===== config.mk =====
export PLATFORM = asap7
export DESIGN_NAME = hazard_unit
export DESIGN_NICKNAME = d
export VERILOG_FILES = /design/src/rtl/hazard_unit.sv
export SDC_FILE = /design/constraint.sdc
export NUM_CORES = 1
export LEC_CHECK = 0
export BUFFER_PORTS_ARGS = -buffer_cell BUFx2_ASAP7_75t_R
export CORE_UTILIZATION = 49
export CORNER = BC
export CTS_BUF_LIST = BUFx4_ASAP7_75t_R BUFx8_ASAP7_75t_R
export DETAILED_ROUTE_END_ITERATION = 8
export PLACE_DENSITY = 0.79
export SYNTH_ARGS = -nofsm -noshare
export SYNTH_HDL_FRONTEND = slang
export SYNTH_SLANG_ARGS = --single-unit

===== constraint.sdc =====
# times in ps, capacitances in fF
create_clock -name CLK -period 200 [get_ports CLK]
set_input_delay 40 -clock CLK [delete_from_list [all_inputs] [get_ports CLK]]
set_output_delay 40 -clock CLK [all_outputs]
set_load 5 [all_outputs]

===== src/rtl/hazard_unit.sv =====
// rtl/hazard_unit.sv - pipeline latch/PC control, halt sequencing and data-memory timeout watchdog
// Optional feature macro: HAZARD_PERF_EN (adds stall_cycles / flush_events counters)
module hazard_unit #(
    parameter int unsigned MEM_TIMEOUT = 1023
) (
    input  logic       CLK,
    input  logic       nRST,
    input  logic       ihit,
    input  logic       dhit,
    input  logic       dmemREN_M,
    input  logic       dmemWEN_M,
    input  logic       halt_M,
    input  logic       redirect_EX,
    input  logic [4:0] rs_ID,
    input  logic [4:0] rt_ID,
    input  logic       uses_rt_ID,
    input  logic       memtoReg_EX,
    input  logic [4:0] wdest_EX,
    output logic       pc_en,
    output logic       ifid_enable,
    output logic       ifid_flush,
    output logic       idex_enable,
    output logic       idex_flush,
    output logic       exmem_enable,
    output logic       exmem_flush,
    output logic       memwb_enable,
    output logic       memwb_flush,
    output logic       halted,
    output logic       mem_timeout
`ifdef HAZARD_PERF_EN
    ,
    output logic [31:0] stall_cycles,
    output logic [31:0] flush_events
`endif
);

    typedef enum logic [1:0] {RUN, MEMWAIT, DRAIN, HALTED} state_t;

    localparam logic [15:0] TIMEOUT = 16'(MEM_TIMEOUT);

    state_t      state, state_next;
    logic [15:0] wait_cnt;
    logic        mem_stall, lu_hazard;
    logic        pc_raw;
    logic [3:0]  en_raw, fl_raw;  // [3]=ifid [2]=idex [1]=exmem [0]=memwb
    logic        stall_evt, flush_evt;

    assign mem_stall = (dmemREN_M | dmemWEN_M) & ~dhit;
    assign lu_hazard = memtoReg_EX & (wdest_EX != 5'd0) &
                       ((wdest_EX == rs_ID) | (uses_rt_ID & (wdest_EX == rt_ID)));

    always_comb begin
        state_next = state;
        pc_raw     = 1'b0;
        en_raw     = 4'b0000;
        fl_raw     = 4'b0000;
        stall_evt  = 1'b0;
        flush_evt  = 1'b0;
        case (state)
            RUN, MEMWAIT: begin
                if (halt_M && !mem_stall) begin
                    en_raw     = 4'b0001;
                    fl_raw     = 4'b0010;
                    state_next = DRAIN;
                end else if (mem_stall) begin
                    stall_evt  = 1'b1;
                    state_next = MEMWAIT;
                end else begin
                    state_next = RUN;
                    if (redirect_EX) begin
                        pc_raw    = 1'b1;
                        fl_raw    = 4'b1100;
                        en_raw    = 4'b0011;
                        flush_evt = 1'b1;
                    end else if (lu_hazard) begin
                        fl_raw    = 4'b0100;
                        en_raw    = 4'b0011;
                        stall_evt = 1'b1;
                    end else if (!ihit) begin
                        fl_raw    = 4'b1000;
                        en_raw    = 4'b0111;
                        stall_evt = 1'b1;
                    end else begin
                        pc_raw = 1'b1;
                        en_raw = 4'b1111;
                    end
                end
            end
            DRAIN: begin
                fl_raw     = 4'b0001;
                state_next = HALTED;
            end
            default: state_next = HALTED;
        endcase
    end

    // Flush wins over enable; reset forces every control low.
    assign pc_en        = nRST & pc_raw;
    assign ifid_enable  = nRST & en_raw[3] & ~fl_raw[3];
    assign idex_enable  = nRST & en_raw[2] & ~fl_raw[2];
    assign exmem_enable = nRST & en_raw[1] & ~fl_raw[1];
    assign memwb_enable = nRST & en_raw[0] & ~fl_raw[0];
    assign ifid_flush   = nRST & fl_raw[3];
    assign idex_flush   = nRST & fl_raw[2];
    assign exmem_flush  = nRST & fl_raw[1];
    assign memwb_flush  = nRST & fl_raw[0];

    always_ff @(posedge CLK or negedge nRST) begin
        if (!nRST) begin
            state       <= RUN;
            wait_cnt    <= 16'd0;
            halted      <= 1'b0;
            mem_timeout <= 1'b0;
        end else begin
            state <= state_next;
            if (!mem_stall)
                wait_cnt <= 16'd0;
            else if (wait_cnt != TIMEOUT)
                wait_cnt <= wait_cnt + 16'd1;
            if (wait_cnt == TIMEOUT)
                mem_timeout <= 1'b1;
            if (state == DRAIN)
                halted <= 1'b1;
        end
    end

`ifdef HAZARD_PERF_EN
    always_ff @(posedge CLK or negedge nRST) begin
        if (!nRST) begin
            stall_cycles <= 32'd0;
            flush_events <= 32'd0;
        end else begin
            if (stall_evt && stall_cycles != 32'hFFFF_FFFF)
                stall_cycles <= stall_cycles + 32'd1;
            if (flush_evt && flush_events != 32'hFFFF_FFFF)
                flush_events <= flush_events + 32'd1;
        end
    end
`else
    logic unused_evt;
    assign unused_evt = stall_evt ^ flush_evt;
`endif

endmodule

===== asap7_excerpts/config.mk =====
# Some lines of asap7/config.mk
# The design's config.mk overrides what is set with ?=.
export DONT_USE_CELLS          = *x1p*_ASAP7* *xp*_ASAP7*
export DONT_USE_CELLS          += SDF* ICG*
export IO_PLACER_H             ?= M4
export IO_PLACER_V             ?= M5
export MIN_ROUTING_LAYER       ?= M2
export MIN_CLK_ROUTING_LAYER   ?= M4
export MAX_ROUTING_LAYER       ?= M7

===== asap7_excerpts/tech.lef =====
# Some lines of asap7/lef/asap7_tech_1x_201209.lef
LAYER M1
  TYPE ROUTING ;
  DIRECTION VERTICAL ;
  PITCH 0.036 ;
  WIDTH 0.018 ;
END M1
LAYER M2
  TYPE ROUTING ;
  DIRECTION HORIZONTAL ;
  WIDTH 0.018 ;
  PITCH 0.045 0.036 ;
END M2
LAYER M3
  TYPE ROUTING ;
  DIRECTION VERTICAL ;
  PITCH 0.036 ;
  WIDTH 0.018 ;
END M3
LAYER M4
  TYPE ROUTING ;
  DIRECTION HORIZONTAL ;
  PITCH 0.048 ;
  WIDTH 0.024 ;
END M4
LAYER M5
  TYPE ROUTING ;
  DIRECTION VERTICAL ;
  PITCH 0.048 ;
  WIDTH 0.024 ;
END M5
LAYER M6
  TYPE ROUTING ;
  DIRECTION HORIZONTAL ;
  PITCH 0.064 ;
  WIDTH 0.032 ;
END M6
LAYER M7
  TYPE ROUTING ;
  DIRECTION VERTICAL ;
  PITCH 0.064 ;
  WIDTH 0.032 ;
  TYPE ROUTING ;
  DIRECTION VERTICAL ;
END M7
# Some lines of asap7/lef/asap7sc7p5t_28_R_1x_220121a.lef
SITE asap7sc7p5t
  CLASS CORE ;
  SIZE 0.054 BY 0.270 ;
END asap7sc7p5t

===== asap7_excerpts/setRC.tcl =====
# Some lines of asap7/setRC.tcl
# kohm/um and fF/um, for estimates until the routed wires are extracted.
set_layer_rc -layer M2 -resistance 4.62311E-02 -capacitance 1.84542E-01
set_layer_rc -layer M3 -resistance 3.63251E-02 -capacitance 1.53955E-01
set_layer_rc -layer M4 -resistance 2.03083E-02 -capacitance 1.89434E-01
set_layer_rc -layer M5 -resistance 1.93005E-02 -capacitance 1.71593E-01
set_layer_rc -layer M6 -resistance 1.18619E-02 -capacitance 1.76146E-01
set_layer_rc -layer M7 -resistance 1.25311E-02 -capacitance 1.47030E-01
set_wire_rc -signal -resistance 3.23151E-02 -capacitance 1.73323E-01
set_wire_rc -clock -resistance 5.13971E-02 -capacitance 1.44549E-01

===== asap7_excerpts/cells.lib =====
/* Excerpt of the cell library that the flow read, with its values unchanged. Cells: for some kinds
   of gate, the type with the most total area after synthesis (run 1). It also covers part of the
   worst setup path after layout (run 1). Delay tables are given for some arcs of that path, cut to
   the rows and columns near its slews and loads. Where several tables fit an arc's edges, the
   slowest sets its delay; tables that set no delay on this path are left out. All files have the
   units and conditions of the first. Everything else is left out. */
/* asap7/lib/NLDM/asap7sc7p5t_INVBUF_RVT_FF_nldm_220122.lib.gz */
library (asap7sc7p5t_INVBUF_RVT_FF_nldm_211120) {
  delay_model : table_lookup;
  capacitive_load_unit (1,ff);
  leakage_power_unit : "1pW";
  time_unit : "1ps";
  voltage_unit : "1V";
  nom_temperature : 0;
  nom_voltage : 0.77;
  operating_conditions (PVT_0P77V_0C) {
    process : 1;
    temperature : 0;
    voltage : 0.77;
  }
  lu_table_template (delay_template_7x7_x1) {
    variable_1 : input_net_transition;
    variable_2 : total_output_net_capacitance;
  }
  cell (BUFx2_ASAP7_75t_R) {
    area : 0.0729;
    pin (Y) {
      direction : output;
      function : "A";
      timing () {
        related_pin : "A";
        timing_sense : positive_unate;
        timing_type : combinational;
        cell_fall (delay_template_7x7_x1) {
          index_1 ("5, 10");
          index_2 ("1.44, 2.88, 5.76");
          values ( \
            "13.3951, 15.6055, 19.421", \
            "15.033, 17.2451, 21.0313" \
          );
        }
      }
    }
    pin (A) {
      direction : input;
      capacitance : 0.577042;
    }
  }
  cell (BUFx6f_ASAP7_75t_R) {
    area : 0.1458;
    pin (Y) {
      direction : output;
      function : "A";
      timing () {
        related_pin : "A";
        timing_sense : positive_unate;
        timing_type : combinational;
        cell_fall (delay_template_7x7_x1) {
          index_1 ("10, 20, 40");
          index_2 ("2.88, 5.76, 11.52");
          values ( \
            "13.3651, 14.9841, 17.745", \
            "16.4406, 18.0847, 20.795", \
            "20.8547, 22.59, 25.426" \
          );
        }
      }
    }
    pin (A) {
      direction : input;
      capacitance : 1.33316;
    }
  }
}
/* asap7/lib/NLDM/asap7sc7p5t_OA_RVT_FF_nldm_211120.lib.gz */
library (asap7sc7p5t_OA_RVT_FF_nldm_211120) {
  lu_table_template (delay_template_7x7_x1) {
    variable_1 : input_net_transition;
    variable_2 : total_output_net_capacitance;
  }
  cell (OA211x2_ASAP7_75t_R) {
    area : 0.11664;
    pin (Y) {
      direction : output;
      function : "(A1 * B * C) + (A2 * B * C)";
      timing () {
        related_pin : "B";
        timing_sense : positive_unate;
        timing_type : combinational;
        when : "(A1 * A2 * C)";
        cell_fall (delay_template_7x7_x1) {
          index_1 ("5, 10, 20");
          index_2 ("1.44, 2.88, 5.76");
          values ( \
            "25.5709, 28.4498, 33.0229", \
            "27.1545, 30.0301, 34.6137", \
            "30.2822, 33.1619, 37.7473" \
          );
        }
      }
    }
    pin (A1) {
      direction : input;
      capacitance : 0.541166;
    }
    pin (A2) {
      direction : input;
      capacitance : 0.570419;
    }
    pin (B) {
      direction : input;
      capacitance : 0.437017;
    }
    pin (C) {
      direction : input;
      capacitance : 0.447261;
    }
  }
  cell (OA21x2_ASAP7_75t_R) {
    area : 0.10206;
    pin (Y) {
      direction : output;
      function : "(A1 * B) + (A2 * B)";
      timing () {
        related_pin : "A2";
        timing_sense : positive_unate;
        timing_type : combinational;
        cell_fall (delay_template_7x7_x1) {
          index_1 ("10, 20");
          index_2 ("1.44, 2.88");
          values ( \
            "18.2879, 20.7219", \
            "21.2878, 23.7336" \
          );
        }
      }
    }
    pin (A1) {
      direction : input;
      capacitance : 0.618357;
    }
    pin (A2) {
      direction : input;
      capacitance : 0.64849;
    }
    pin (B) {
      direction : input;
      capacitance : 0.636321;
    }
  }
}
/* asap7/lib/NLDM/asap7sc7p5t_SIMPLE_RVT_FF_nldm_211120.lib.gz */
library (asap7sc7p5t_SIMPLE_RVT_FF_nldm_250407) {
  lu_table_template (delay_template_7x7) {
    variable_1 : input_net_transition;
    variable_2 : total_output_net_capacitance;
  }
  cell (AND3x1_ASAP7_75t_R) {
    area : 0.08748;
    cell_leakage_power : 64.4823;
    leakage_power () {
      value : 64.4823;
    }
    pin (Y) {
      direction : output;
      function : "(A * B * C)";
    }
    pin (A) {
      direction : input;
      capacitance : 0.653322;
    }
    pin (B) {
      direction : input;
      capacitance : 0.612447;
    }
    pin (C) {
      direction : input;
      capacitance : 0.645417;
    }
  }
  cell (OR4x1_ASAP7_75t_R) {
    area : 0.10206;
    pin (Y) {
      direction : output;
      function : "(A) + (B) + (C) + (D)";
      timing () {
        related_pin : "D";
        timing_sense : positive_unate;
        timing_type : combinational;
        cell_fall (delay_template_7x7) {
          index_1 ("5, 10");
          index_2 ("0.72, 1.44");
          values ( \
            "25.4774, 28.3551", \
            "26.2724, 29.148" \
          );
        }
      }
    }
    pin (A) {
      direction : input;
      capacitance : 0.65693;
    }
    pin (B) {
      direction : input;
      capacitance : 0.613645;
    }
    pin (C) {
      direction : input;
      capacitance : 0.612334;
    }
    pin (D) {
      direction : input;
      capacitance : 0.630443;
    }
  }
  cell (XOR2x2_ASAP7_75t_R) {
    area : 0.16038;
    cell_leakage_power : 157.72;
    leakage_power () {
      value : 157.72;
    }
    pin (Y) {
      direction : output;
      function : "(A * !B) + (!A * B)";
      timing () {
        related_pin : "A";
        timing_sense : positive_unate;
        timing_type : combinational;
        when : "!B";
        cell_fall (delay_template_7x7) {
          index_1 ("5, 10");
          index_2 ("1.44, 2.88, 5.76");
          values ( \
            "18.7489, 21.3266, 25.5636", \
            "20.2846, 22.86, 27.0952" \
          );
        }
      }
    }
    pin (A) {
      direction : input;
      capacitance : 0.995826;
    }
    pin (B) {
      direction : input;
      capacitance : 1.08174;
    }
  }
}
/* asap7/lib/NLDM/asap7sc7p5t_SEQ_RVT_FF_nldm_220123.lib */
library (asap7sc7p5t_SEQ_RVT_FF_nldm_220123) {
  cell (DFFASRHQNx1_ASAP7_75t_R) {
    area : 0.37908;
    leakage_power () {
      value : 190.671;
    }
    pin (QN) {
      direction : output;
      function : "IQN";
    }
    pin (CLK) {
      direction : input;
      capacitance : 0.503152;
    }
    pin (D) {
      direction : input;
      capacitance : 0.623429;
    }
    pin (RESETN) {
      direction : input;
      capacitance : 0.802909;
    }
    pin (SETN) {
      direction : input;
      capacitance : 1.16446;
    }
    ff (IQN,IQNN) {
      clear : "!SETN";
      clocked_on : "CLK";
      next_state : "!D";
      preset : "!RESETN";
    }
  }
}

# Word level (Yosys, flattened, before mapping)
# Index checks and enable logic that the tools add are counted.
[totals]
mem_count = 0
in_bits = 25
output_inout_bits = 11
word_cells = 64
romBits = 0
latch_bits = 0
ramBits = 0
regBits = 20
[classes]
eq_ne = 7
n_mux = 23
add_sub_neg = 1
n_reduce_logical = 5
n_lt_le_gt_ge = 0
bitwise = 24
n_shift = 0
div_mod_pow = 0
mul = 0
[op_table]
columns = ["operator", "n"]
rows = [
  ["$mux W4", 11],
  ["$mux W16", 2],
  ["$and A1 B1 Y1", 17],
  ["$add A16 B1 Y16 const B", 1],
  ["$eq A16 B10 Y1 const B", 1],
  ["$ne A16 B10 Y1 const B", 1],
  ["$eq A5 B5 Y1", 2],
  ["$pmux W4 S2", 1],
  ["$mux W1", 7],
  ["$not A1 Y1", 5],
  ["$reduce_bool A5 Y1", 1],
  ["$mux W2", 2],
  ["$eq A2 B1 Y1 const B", 1],
  ["$eq A2 B2 Y1 const B", 1],
  ["$logic_not A2 Y1", 1],
  ["$ne A2 B1 Y1 const B", 1],
  ["$or A1 B1 Y1", 2],
  ["$reduce_or A2 Y1", 1],
  ["$logic_and A1 B1 Y1", 1],
  ["$logic_not A1 Y1", 1],
]

# Longest topological paths before layout
# Gate-level depths: netlist (run 1).
[depth]
word_depth = 11
mapped_depth = 6
ltp_nobuf = 5

# Least setup slack after synthesis (run 1)
# Ideal clock, no wire load.
[synth_path]
kind = "flip-flop to flip-flop"
start = "reg wait_cnt[2]"
end = "reg wait_cnt[15]"
path_stages_with_launch = 6
setup_slack_ps = -9.4
period_less_slack_ps = 209.4
arrival_time_ps = 194.8
setup_ps = 14.6
required_time_ps = 185.4
cell_sequence = "DFFASRHQNx1 > OR4x1 > OR4x1 > OR4x1 > XOR2x2 > AND2x2"
[synth_between]
elab_chain_cells = 3
[synth_rtl]
columns = ["element", "line_no", "rtl"]
rows = [
  ["start: declaration", "42", "logic [15:0] wait_cnt;"],
  ["start signal: assignment", "119", "wait_cnt <= wait_cnt + 16'd1;"],
  ["$add A16 B1 Y16", "119", ""],
  ["$mux W16", "118", "else if (wait_cnt != TIMEOUT)"],
  ["$mux W16", "116", "if (!mem_stall)"],
]
# Parallel ways exist; a longest one is shown, timed or not. The select of a mux whose other input is x is not followed.
# A chain may end at the register's enable or synchronous reset.

# Final worst setup path (run 1)
[layout_path]
start = "in rt_ID[4]"
end = "out ifid_flush"
[layout_between]
elab_chain_cells = 10
[layout_rtl]
columns = ["element", "line_no", "rtl"]
rows = [
  ["start: declaration", "15", "input logic [4:0] rt_ID,"],
  ["$eq A5 B5 Y1", "50", "((wdest_EX == rs_ID) | (uses_rt_ID & (wdest_EX == rt_ID)));"],
  ["$and A1 B1 Y1", "50", ""],
  ["$or A1 B1 Y1", "50", ""],
  ["$and A1 B1 Y1", "49", "assign lu_hazard = memtoReg_EX & (wdest_EX != 5'd0) &"],
  ["$mux W4", "75", "end else if (lu_hazard) begin"],
  ["$mux W4", "70", "if (redirect_EX) begin"],
  ["$mux W4", "65", "end else if (mem_stall) begin"],
  ["$mux W4", "61", "if (halt_M && !mem_stall) begin"],
  ["$pmux W4 S2", "59", "case (state)"],
  ["$and A1 B1 Y1", "103", "assign ifid_flush = nRST & fl_raw[3];"],
  ["end: declaration", "21", "output logic ifid_flush,"],
]
# No other way between the ends.

# Use of the excerpt's cells after synthesis (run 1)
[synth_cells_by_type]
columns = ["cell_type", "n", "total_area_um2"]
rows = [
  ["DFFASRHQNx1", 20, 7.582],
  ["XOR2x2", 12, 1.925],
  ["AND3x1", 12, 1.050],
  ["OA211x2", 6, 0.700],
  ["OR4x1", 5, 0.510],
  ["OA21x2", 3, 0.306],
  ["BUFx2", 2, 0.146],
  ["other types (13)", 57, 4.986],
  ["all cells", 117, 17.204],
]

# Worst setup path after layout (run 1), arc by arc
# Loads are pin plus wire capacitance. Wire resistance can move a delay away from a plain table lookup.
[layout_path_start]
kind = "input port to output port"
port_arrival_ps = 40.0
[layout_arcs]
columns = ["cell_type", "pins", "edges", "wire_delay_in_ps", "input_transition_ps", "load_cap_fF", "cell_delay_ps"]
rows = [
  ["BUFx2", "A to Y", "fall to fall", 0.0, 0.1, 1.12, 11.3],
  ["XOR2x2", "A to Y", "fall to fall", 0.1, 6.1, 1.00, 18.3],
  ["OR4x1", "D to Y", "fall to fall", 0.1, 7.3, 0.91, 26.6],
  ["OA21x2", "A2 to Y", "fall to fall", 0.1, 10.8, 1.51, 18.6],
  ["OR3x1", "A to Y", "fall to fall", 0.1, 8.2, 1.14, 20.3],
  ["OA211x2", "B to Y", "fall to fall", 0.1, 10.6, 1.48, 27.4],
  ["BUFx6f", "A to Y", "fall to fall", 0.1, 11.2, 5.20, 14.8],
]
[layout_capture]
arrival_time_ps = 178.4
required_time_ps = 160.0
setup_slack_ps = -18.4

==> results of run 1 <==
-- cell families after synthesis --
kind of cell,Yosys count
compound gates,21
xor+xnor,13
buf+inv,11
flops,20
other cells,1
simple gates,51
-- how the worst max path moves through the flow --
stage,to,cells after the start
floorplan,wait_cnt[15]$_DFFE_PN0P_,5
global placement,pc_en,7
detailed placement,ifid_flush,7
CTS,ifid_flush,7
global route,pc_en,7
finish,ifid_flush,7
-- power by group through the flow --
| stage | clock network (mW) | logic [mW] | registers (mW) |
|---|---|---|---|
| 2_1_floorplan | 0 | 0.0312 | 0.0989 |
| 6_report | 0.0886 | 0.0621 | 0.0955 |
| 3_5_place_dp | 0 | 0.0563 | 0.0982 |
| 4_1_cts | 0.0892 | 0.0619 | 0.0956 |
| 3_3_place_gp | 0 | 0.0554 | 0.0982 |
| 5_1_grt | 0.0931 | 0.0648 | 0.0955 |
-- per-stage QoR --
step	hold WS, ps	instances
detailed placement	43.92	225
global placement	41.96	225
finish	9.170	231
global route	10.53	231
floorplan	23.10	136
CTS	10.84	230
-- worst max-delay path: cells and delay by family --
kind / cells / cell delay (ps)
AND/OR/NAND/NOR: 2 / 47
AO/OA/AOI/OAI: 2 / 46
buffers and inverters: 2 / 26
XOR/XNOR: 1 / 18
-- layer usage --
metal,global-route usage,routed length [µm]
M3,0.1633,185
M7,0,0
M4,0.03375,34
M5,0.01929,18
M6,0,0
M2,0.1503,124
-- flip-flops by register name, summed over array words and instances, names as in the netlist --
register and cells:
wait_cnt 16, state 2, halted 1, mem_timeout 1
-- what timing repair did --
| item | 4_1_cts | 5_1_grt |
|---|---|---|
| setup endpoints to repair | 5 | 6 |
| resized for setup | 28 | 0 |
| hold buffers | 0 | 0 |
| setup buffers | 1 | 1 |
| pin swaps | 15 | 1 |
| cloned | 0 | 0 |
-- cells in the final DEF, fill, tap and decap left out, drive strengths merged --
master and instances:
DFFASRHQN 20, NOR3 1, AND2 5, OA211 6, OAI21 5, OR2 4
OR3 8, AND4 4, NAND2 10, OR5 2, AND3 12, TIEHI 20
BUF 54, OA21 3, INV 10, AOI21 1, AO21 6, XOR2 12
XNOR2 1, OR4 5
-- final cells by class --
| class | instances | area, µm² |
|---|---|---|
| fillers | 170 | 8.952 |
| well taps | 42 | 1.225 |
| tie cells | 20 | 0.8748 |
| clock buffers | 3 | 0.3062 |
| inverters | 9 | 0.3937 |
| multi-input cells | 85 | 9.054 |
| clock inverters | 1 | 0.07290 |
| repair buffers | 51 | 4.913 |
| flip-flops and latches | 20 | 7.582 |
==> results.py, run 1 <==
metrics = {
    "status": {
        "status": "complete, but fails checks",
        "violations": "setup timing",
    },
    "clocking": {
        "clock_latency_ps": 39,
        "clk_pin_slew_worst_paths_ps": 18,
        "numCtsBuffers": 3,
        "cts_tree": "built",
        "cts_sinks": 20,
        "root_buffer": "BUFx4",
        "clockBufferDepth": 2,
        "ctsHtreeMaxLevel": 1,
    },
    "logic_synthesis": {
        "ys_seq_area_frac": 0.4407,
        "synth_top_area_frac": 0.4407,
        "synth.avg_cell_area_um2": 0.1470,
        "yosysTopAreaCell": "DFFASRHQNx1",
        "synth_comb_area_leader": "simple AND/OR/NAND/NOR gates",
        "synth_seq_cells": 20,
        "synth_most_common_cell": "DFFASRHQNx1",
        "ys.flop_type": "DFFASRHQNx1",
        "async_reset_ff_frac": 1.000,
        "synthAdderAreaFrac": 0,
        "synth_commonest_cells": "DFFASRHQNx1 (20), AND3x1 (12), XOR2x2 (12), NAND2x1 (10), INVx1 (9)",
        "synth-xor-area-share": 0.1212,
        "synthSimpleGateAreaFrac": 0.2746,
        "yosys_warnings": 1,
        "synth-compound-area-share": 0.1297,
        "ys_types": 20,
        "yosys-top-cells-area": "DFFASRHQNx1 (44%), XOR2x2 (11%), AND3x1 (6.1%), NAND2x1 (5.1%), OA211x2 (4.1%)",
        "synth.cell_area_um2": 17.20,
        "synth_cells": 117,
    },
    "worst_setup_path": {
        "slowest_stage": "OA211x2",
        "timing.rr.start": "wait_cnt[4]$_DFFE_PN0P_",
        "cp.arrival_ps": 178,
        "cp_max_fo": 2,
        "rrSetupSlack_ps": 6,
        "timing.rr.end": "wait_cnt[14]$_DFFE_PN0P_",
        "setup.worst_path.start": "rt_ID[4]",
        "cp-end-kind": "primary output",
        "max_stage_delay_ps": 27,
        "required_ps": 160,
        "path_cells": "BUFx2 -> XOR2x2 -> OR4x1 -> OA21x2 -> OR3x1 -> OA211x2 -> BUFx6f",
        "setup.worst_path.class": "input pin to primary output",
        "startpoint_type": "input pin",
        "r2r_cells": 6,
    },
    "sta": {
        "max-slew-margin-rel": 0.8708,
        "setup_tns_ps": -48.90,
        "slew_violations": 0,
        "final-hold-violation-count": 0,
        "worstMarginPinSlew_ps": 41.33,
        "setup_violations": 5,
        "grt_setup_unrepaired": "true",
        "skew_ps": 2.271,
        "fin_ws_ps": -18.37,
        "max_freq_mhz": 4579,
        "fin_crit_sh": 1.092,
        "min_period_ps": 218.4,
    },
    "grt": {
        "grt_max_degree": 23,
        "grt_pass1_vias": 1388,
        "grt_util_all_layers": 0.07526,
        "grt.overflow.total": 0,
        "grt_pass1_wl_um": 588,
    },
    "layout": {
        "stdcell_area_um2": 24.42,
        "final_core_util": 0.7318,
        "area_growth_pct": 41.95,
        "drive_gt1_frac": 0.4603,
        "nNetsFinal": 215,
        "diodes": 0,
    },
    "power_and_ir_drop": {
        "pwr_density_cell_mw_per_mm2": 10090,
        "switching_share": 0.3199,
        "pwr-share-seq": 0.388,
        "switchingPower_mw": 0.07880,
        "vdd_drop_max_v": 0.007628,
        "total_power_mw": 0.2463,
        "internal-power_mw": 0.1675,
        "p_leak_nw": 14.63,
        "clkPwrFrac": 0.360,
        "combPwrFrac": 0.252,
    },
    "die": {
        "rows": 21,
        "fp.dieH_um": 7.925,
        "die_area_um2": 62.81,
        "core_area_um2": 33.37,
        "fp.dieW_um": 7.925,
        "ios": 36,
        "initial_core_util": 0.5155,
    },
    "place": {
        "post_dp_cell_area_um2": 22.95,
        "dp_hpwl_um": 288.5,
        "port_buffers": 35,
        "dp_worst_setup_slack_ps": -28.11,
        "place_congestion": 0.4944,
    },
    "routing": {
        "drcViolationCount": 0,
        "vias": 1333,
        "vias_per_cell": 5.771,
        "ant_nets": 0,
        "wl_per_cell_um": 1.567,
        "wl_um": 362,
        "firstDrtPassIters": 3,
        "drtIter0Drc": 42,
    },
    "min_path": {
        "hp-class": "input pin to asynchronous set/reset pin",
    },
    "flow_run": {
        "cap_violations": 0,
    },
}
Note: power is estimated with default switching activity, not from simulation.
==> run 2, diff against run 1 <==
- CTS_CLUSTER_SIZE: not set -> 14
- SKIP_LAST_GASP: not set -> 1
==> results.py, run 2 (same netlist as run 1, synthesis figures left out) <==
metrics = {
    "grt": {
        "grt_pass1_vias": 1374,
        "grt_max_degree": 23,
        "grt.overflow.total": 0,
        "grt_pass1_wl_um": 575,
        "grt_util_all_layers": 0.07391,
    },
    "layout": {
        "final_cells": 230,
        "layout_commonest_cell": "BUFx2",
        "final_cell_mix": "BUFx2 (23), DFFASRHQNx1 (20), TIEHIx1 (20), BUFx3 (19)",
        "top_register": "wait_cnt",
        "drive_gt1_frac": 0.4574,
        "multi_input_area_um2": 9.054,
        "reg.largest.list": "wait_cnt (16), state (2)",
        "register_area_um2": 7.582,
        "nNetsFinal": 214,
        "final.fill_count": 178,
        "area_growth_pct": 40.60,
        "diodes": 0,
        "largest_reg_flops": 16,
    },
    "sta": {
        "fin_crit_sh": 1.085,
        "setup_violations": 5,
        "min_period_ps": 217.1,
        "holdWs_ps": 9.134,
        "max-slew-margin-rel": 0.8702,
        "skew_ps": 2.378,
        "worstMarginPinSlew_ps": 41.53,
        "setup_tns_ps": -46.30,
        "final-hold-violation-count": 0,
        "grt_setup_unrepaired": "true",
        "fin_ws_ps": -17.09,
        "max_freq_mhz": 4606,
        "slew_violations": 0,
    },
    "worst_setup_path": {
        "cp_max_fo": 3,
        "startpoint_type": "input pin",
        "required_ps": 160,
        "cp.arrival_ps": 177,
        "setup.worst_path.start": "wdest_EX[1]",
        "timing.rr.start": "wait_cnt[7]$_DFFE_PN0P_",
        "setup.worst_path.class": "input pin to primary output",
        "cp-end-kind": "primary output",
    },
    "routing": {
        "vias_per_cell": 5.813,
        "vias": 1337,
        "firstDrtPassIters": 2,
        "drcViolationCount": 0,
        "ant_nets": 0,
        "wl_per_cell_um": 1.530,
        "drtIter0Drc": 15,
        "wl_um": 352,
    },
    "power_and_ir_drop": {
        "vdd_drop_max_v": 0.007217,
        "pwr_density_cell_mw_per_mm2": 10120,
        "total_power_mw": 0.2447,
        "p_leak_nw": 14.30,
    },
    "min_path": {
        "hp-class": "input pin to asynchronous set/reset pin",
    },
    "place": {
        "dpl.cell_count": 225,
        "dp_hpwl_um": 288.5,
        "place_congestion": 0.4944,
        "port_buffers": 35,
    },
    "status": {
        "status": "complete, but fails checks",
        "violations": "setup timing",
    },
    "die": {
        "die_area_um2": 62.81,
        "ios": 36,
        "rows": 21,
        "initial_core_util": 0.5155,
        "fp.dieH_um": 7.925,
        "core_area_um2": 33.37,
        "fp.dieW_um": 7.925,
    },
    "clocking": {
        "root_buffer": "BUFx4",
        "clock_latency_ps": 39,
        "clockBufferDepth": 2,
        "numCtsBuffers": 3,
        "ctsHtreeMaxLevel": 1,
        "clk_pin_slew_worst_paths_ps": 18,
        "cts_tree": "built",
        "cts_sinks": 20,
    },
    "flow_run": {
        "cap_violations": 0,
    },
}
[run 2: changes by cell type in the layout (fill, tap and decap cells not counted), sizes merged]
| cell | delta |
|---|---|
| BUF | -1 |
[run 2: where the power goes]
part           switching, mW  internal, mW  total, mW
clock network         0.0496        0.0388     0.0884
registers            0.00125        0.0943     0.0955
logic                 0.0275        0.0333     0.0608
total                 0.0783         0.166      0.245
[run 2: timing repair]
action,CTS,global route
pin swaps,15,0
hold buffers,0,0
setup buffers,1,0
gates cloned,0,0
gates resized for setup,26,0
setup endpoints to repair,5,5
[run 2: worst paths after layout]
path	to	slack (ps)	depth (start not counted)
max reg2reg	wait_cnt[14]$_DFFE_PN0P_	4	6
min reg2reg	halted$_DFFE_PN0P_	46	1
min	mem_timeout$_DFFE_PN0P_	9	2
min in group CLK	state[1]$_DFF_PN0_	14	2
max	ifid_flush	-17	7
max in group asynchronous	wait_cnt[11]$_DFFE_PN0P_	176	2
[run 2: layout make-up]
type / count / share of cell area
inverters: 9 / 0.01627
multi-input cells: 85 / 0.3743
clock inverters: 1 / 0.003014
flip-flops and latches: 20 / 0.3134
well taps: 42 / 0.05063
clock buffers: 3 / 0.01266
tie cells: 20 / 0.03617
repair buffers: 50 / 0.1935
[run 2: worst max-delay path: stages]
cell and delay, ps:
BUFx12f 10, XOR2x2 18, OR5x1 32, OA21x2 14, OR3x1 20, OA211x2 27
BUFx6f 15
[run 2: routing by layer]
layer	wire length, µm	vias up	track usage
M3	184	76	0.1623
M7	0	-	0
M1	-	532	-
M5	16	0	0.02000
M4	33	20	0.03375
M6	0	0	0
M2	118	709	0.1438
[run 2: through the flow]
step,area [µm²],setup slack (ps),util
3_3_place_gp,22.95,-26.10,0.6876
5_1_grt,24.19,-20.05,0.7248
3_5_place_dp,22.95,-28.11,0.6876
2_1_floorplan,18.04,-6.042,-
6_report,24.19,-17.09,0.7248
4_1_cts,24.19,-16.48,0.7248
==> run 3, diff against run 2 <==
- CORE_UTILIZATION: 49 -> 55
- PLACE_DENSITY: 0.79 -> 0.83
- clock period: 200 -> 235 ps (I/O delays scaled with it)
==> results.py, run 3 (same netlist as run 1, synthesis figures left out) <==
metrics = {
    "status": {
        "status": "finished clean",
    },
    "worst_setup_path": {
        "startpoint_type": "input pin",
        "endpoint": "ifid_flush",
        "cp-end-kind": "primary output",
        "setup.worst_path.start": "wdest_EX[1]",
        "r2r_cells": 5,
        "timing.rr.end": "wait_cnt[15]$_DFFE_PN0P_",
        "setup.worst_path.class": "input pin to primary output",
        "rrSetupSlack_ps": 20,
        "required_ps": 188,
        "timing.rr.start": "wait_cnt[6]$_DFFE_PN0P_",
        "cp_max_fo": 3,
        "cp.arrival_ps": 187,
    },
    "min_path": {
        "hp-class": "input pin to register",
    },
    "die": {
        "die_area_um2": 57.64,
        "fp.dieW_um": 7.592,
        "core_area_um2": 30.03,
        "initial_core_util": 0.5728,
        "ios": 36,
        "rows": 20,
        "fp.dieH_um": 7.592,
    },
    "routing": {
        "firstDrtPassIters": 2,
        "ant_nets": 0,
        "vias": 1310,
        "drtIter0Drc": 29,
        "drcViolationCount": 0,
        "wl_per_cell_um": 1.498,
        "wl_um": 325,
        "vias_per_cell": 6.037,
    },
    "layout": {
        "nNetsFinal": 203,
        "final_cell_mix": "BUFx2 (26), DFFASRHQNx1 (20), TIEHIx1 (20), AND3x1 (12), XOR2x2 (12)",
        "top_register": "wait_cnt",
        "largest_reg_flops": 16,
        "final_core_util": 0.7650,
        "final.fill_count": 145,
        "drive_gt1_frac": 0.4181,
        "area_growth_pct": 33.56,
        "diodes": 0,
        "reg.largest.list": "wait_cnt (16), state (2)",
        "layout_commonest_cell": "BUFx2",
    },
    "power_and_ir_drop": {
        "p_leak_nw": 12.46,
        "pwr_density_cell_mw_per_mm2": 9521,
        "vdd_drop_max_v": 0.006407,
        "total_power_mw": 0.2188,
    },
    "place": {
        "dp_worst_setup_slack_ps": -6.678,
        "port_buffers": 35,
        "place_congestion": 0.4934,
        "dp_hpwl_um": 271.1,
    },
    "grt": {
        "grt_max_degree": 23,
        "m3_usage": 0.1509,
        "grt.overflow.total": 0,
        "grt_use_m4": 0.02637,
        "grt_pass1_vias": 1309,
        "grt_util_all_layers": 0.06846,
        "grt_pass1_wl_um": 524,
        "m2_usage": 0.1260,
        "grt-busiest-layer": "M3",
    },
    "clocking": {
        "cts_tree": "built",
        "cts_sinks": 20,
        "ctsHtreeMaxLevel": 1,
        "cts_setup_buffers": 0,
        "numCtsBuffers": 3,
        "root_buffer": "BUFx4",
        "clk_pin_slew_worst_paths_ps": 16,
        "clockBufferDepth": 2,
        "clock_latency_ps": 39,
    },
    "sta": {
        "final-hold-violation-count": 0,
        "max_freq_mhz": 4280,
        "skew_ps": 2.081,
        "fin_crit_sh": 0.9943,
        "slew_violations": 0,
        "min_period_ps": 233.7,
        "worstMarginPinSlew_ps": 47.68,
        "holdWs_ps": 22.69,
        "setup_violations": 0,
        "fin_ws_ps": 1.335,
        "max-slew-margin-rel": 0.8510,
        "grt_setup_unrepaired": "true",
    },
    "flow_run": {
        "cap_violations": 0,
    },
}
==> run 3: cell count changes in the layout (fill, tap and decap cells not counted), sizes merged <==
| cell | change |
|---|---|
| BUF | -10 |
| INV | -1 |
==> run 3: routing by layer <==
layer | wire [µm] | share of wire
M7 | 0 | 0
M6 | 0 | 0
M2 | 102 | 0.31
M4 | 24 | 0.074
M5 | 25 | 0.077
M3 | 174 | 0.54
==> run 3: power breakdown <==
| group | switching (mW) | internal [mW] | total, mW |
|---|---|---|---|
| clock | 0.0398 | 0.0497 | 0.0895 |
| combinational | 0.0218 | 0.0255 | 0.0472 |
| sequential | 0.00172 | 0.0803 | 0.0820 |
| total | 0.0632 | 0.156 | 0.219 |
==> run 3: cell type report <==
class	instances	area (µm²)	share of cell area
clock buffer	4	0.4811	0.02094
inverter	9	0.3937	0.01713
multi-input combinational	85	9.040	0.3934
sequential	20	7.582	0.3299
tap	40	1.166	0.05076
tie	20	0.8748	0.03807
timing repair buffer	39	3.441	0.1497
==> run 3: how the worst min path moves through the flow <==
stage	start	endpoint	slack, ps	depth (start not counted)
2_1_floorplan	nRST	halted$_DFFE_PN0P_	30	0
3_3_place_gp	state[1]$_DFF_PN0_	state[0]$_DFF_PN0_	42	1
3_5_place_dp	state[1]$_DFF_PN0_	state[0]$_DFF_PN0_	43	1
4_1_cts	halt_M	state[1]$_DFF_PN0_	23	2
5_1_grt	halt_M	state[1]$_DFF_PN0_	22	2
6_report	halt_M	state[1]$_DFF_PN0_	23	2
==> run 3: repair_timing <==
action	in CTS	in global routing
hold buffers	0	0
gates resized for setup	7	13
endpoints found under the setup margin	2	2
pin swaps	5	9
==> run 3: worst max-delay path, cell delays in order <==
cell     delay, ps
BUFx12f          9
XOR2x2          18
OR5x1           32
OA21x2          14
OR3x1           21
OA211x2         29
BUFx6f          15
==> run 3: through the flow <==
stage          instance area (µm²)  std cells  setup TNS, ps
6_report                     22.98        217              0
2_1_floorplan                18.04        136              0
3_3_place_gp                 21.96        213         -10.10
3_5_place_dp                 21.96        213         -13.29
4_1_cts                      22.60        217              0
5_1_grt                      22.98        217         -1.397
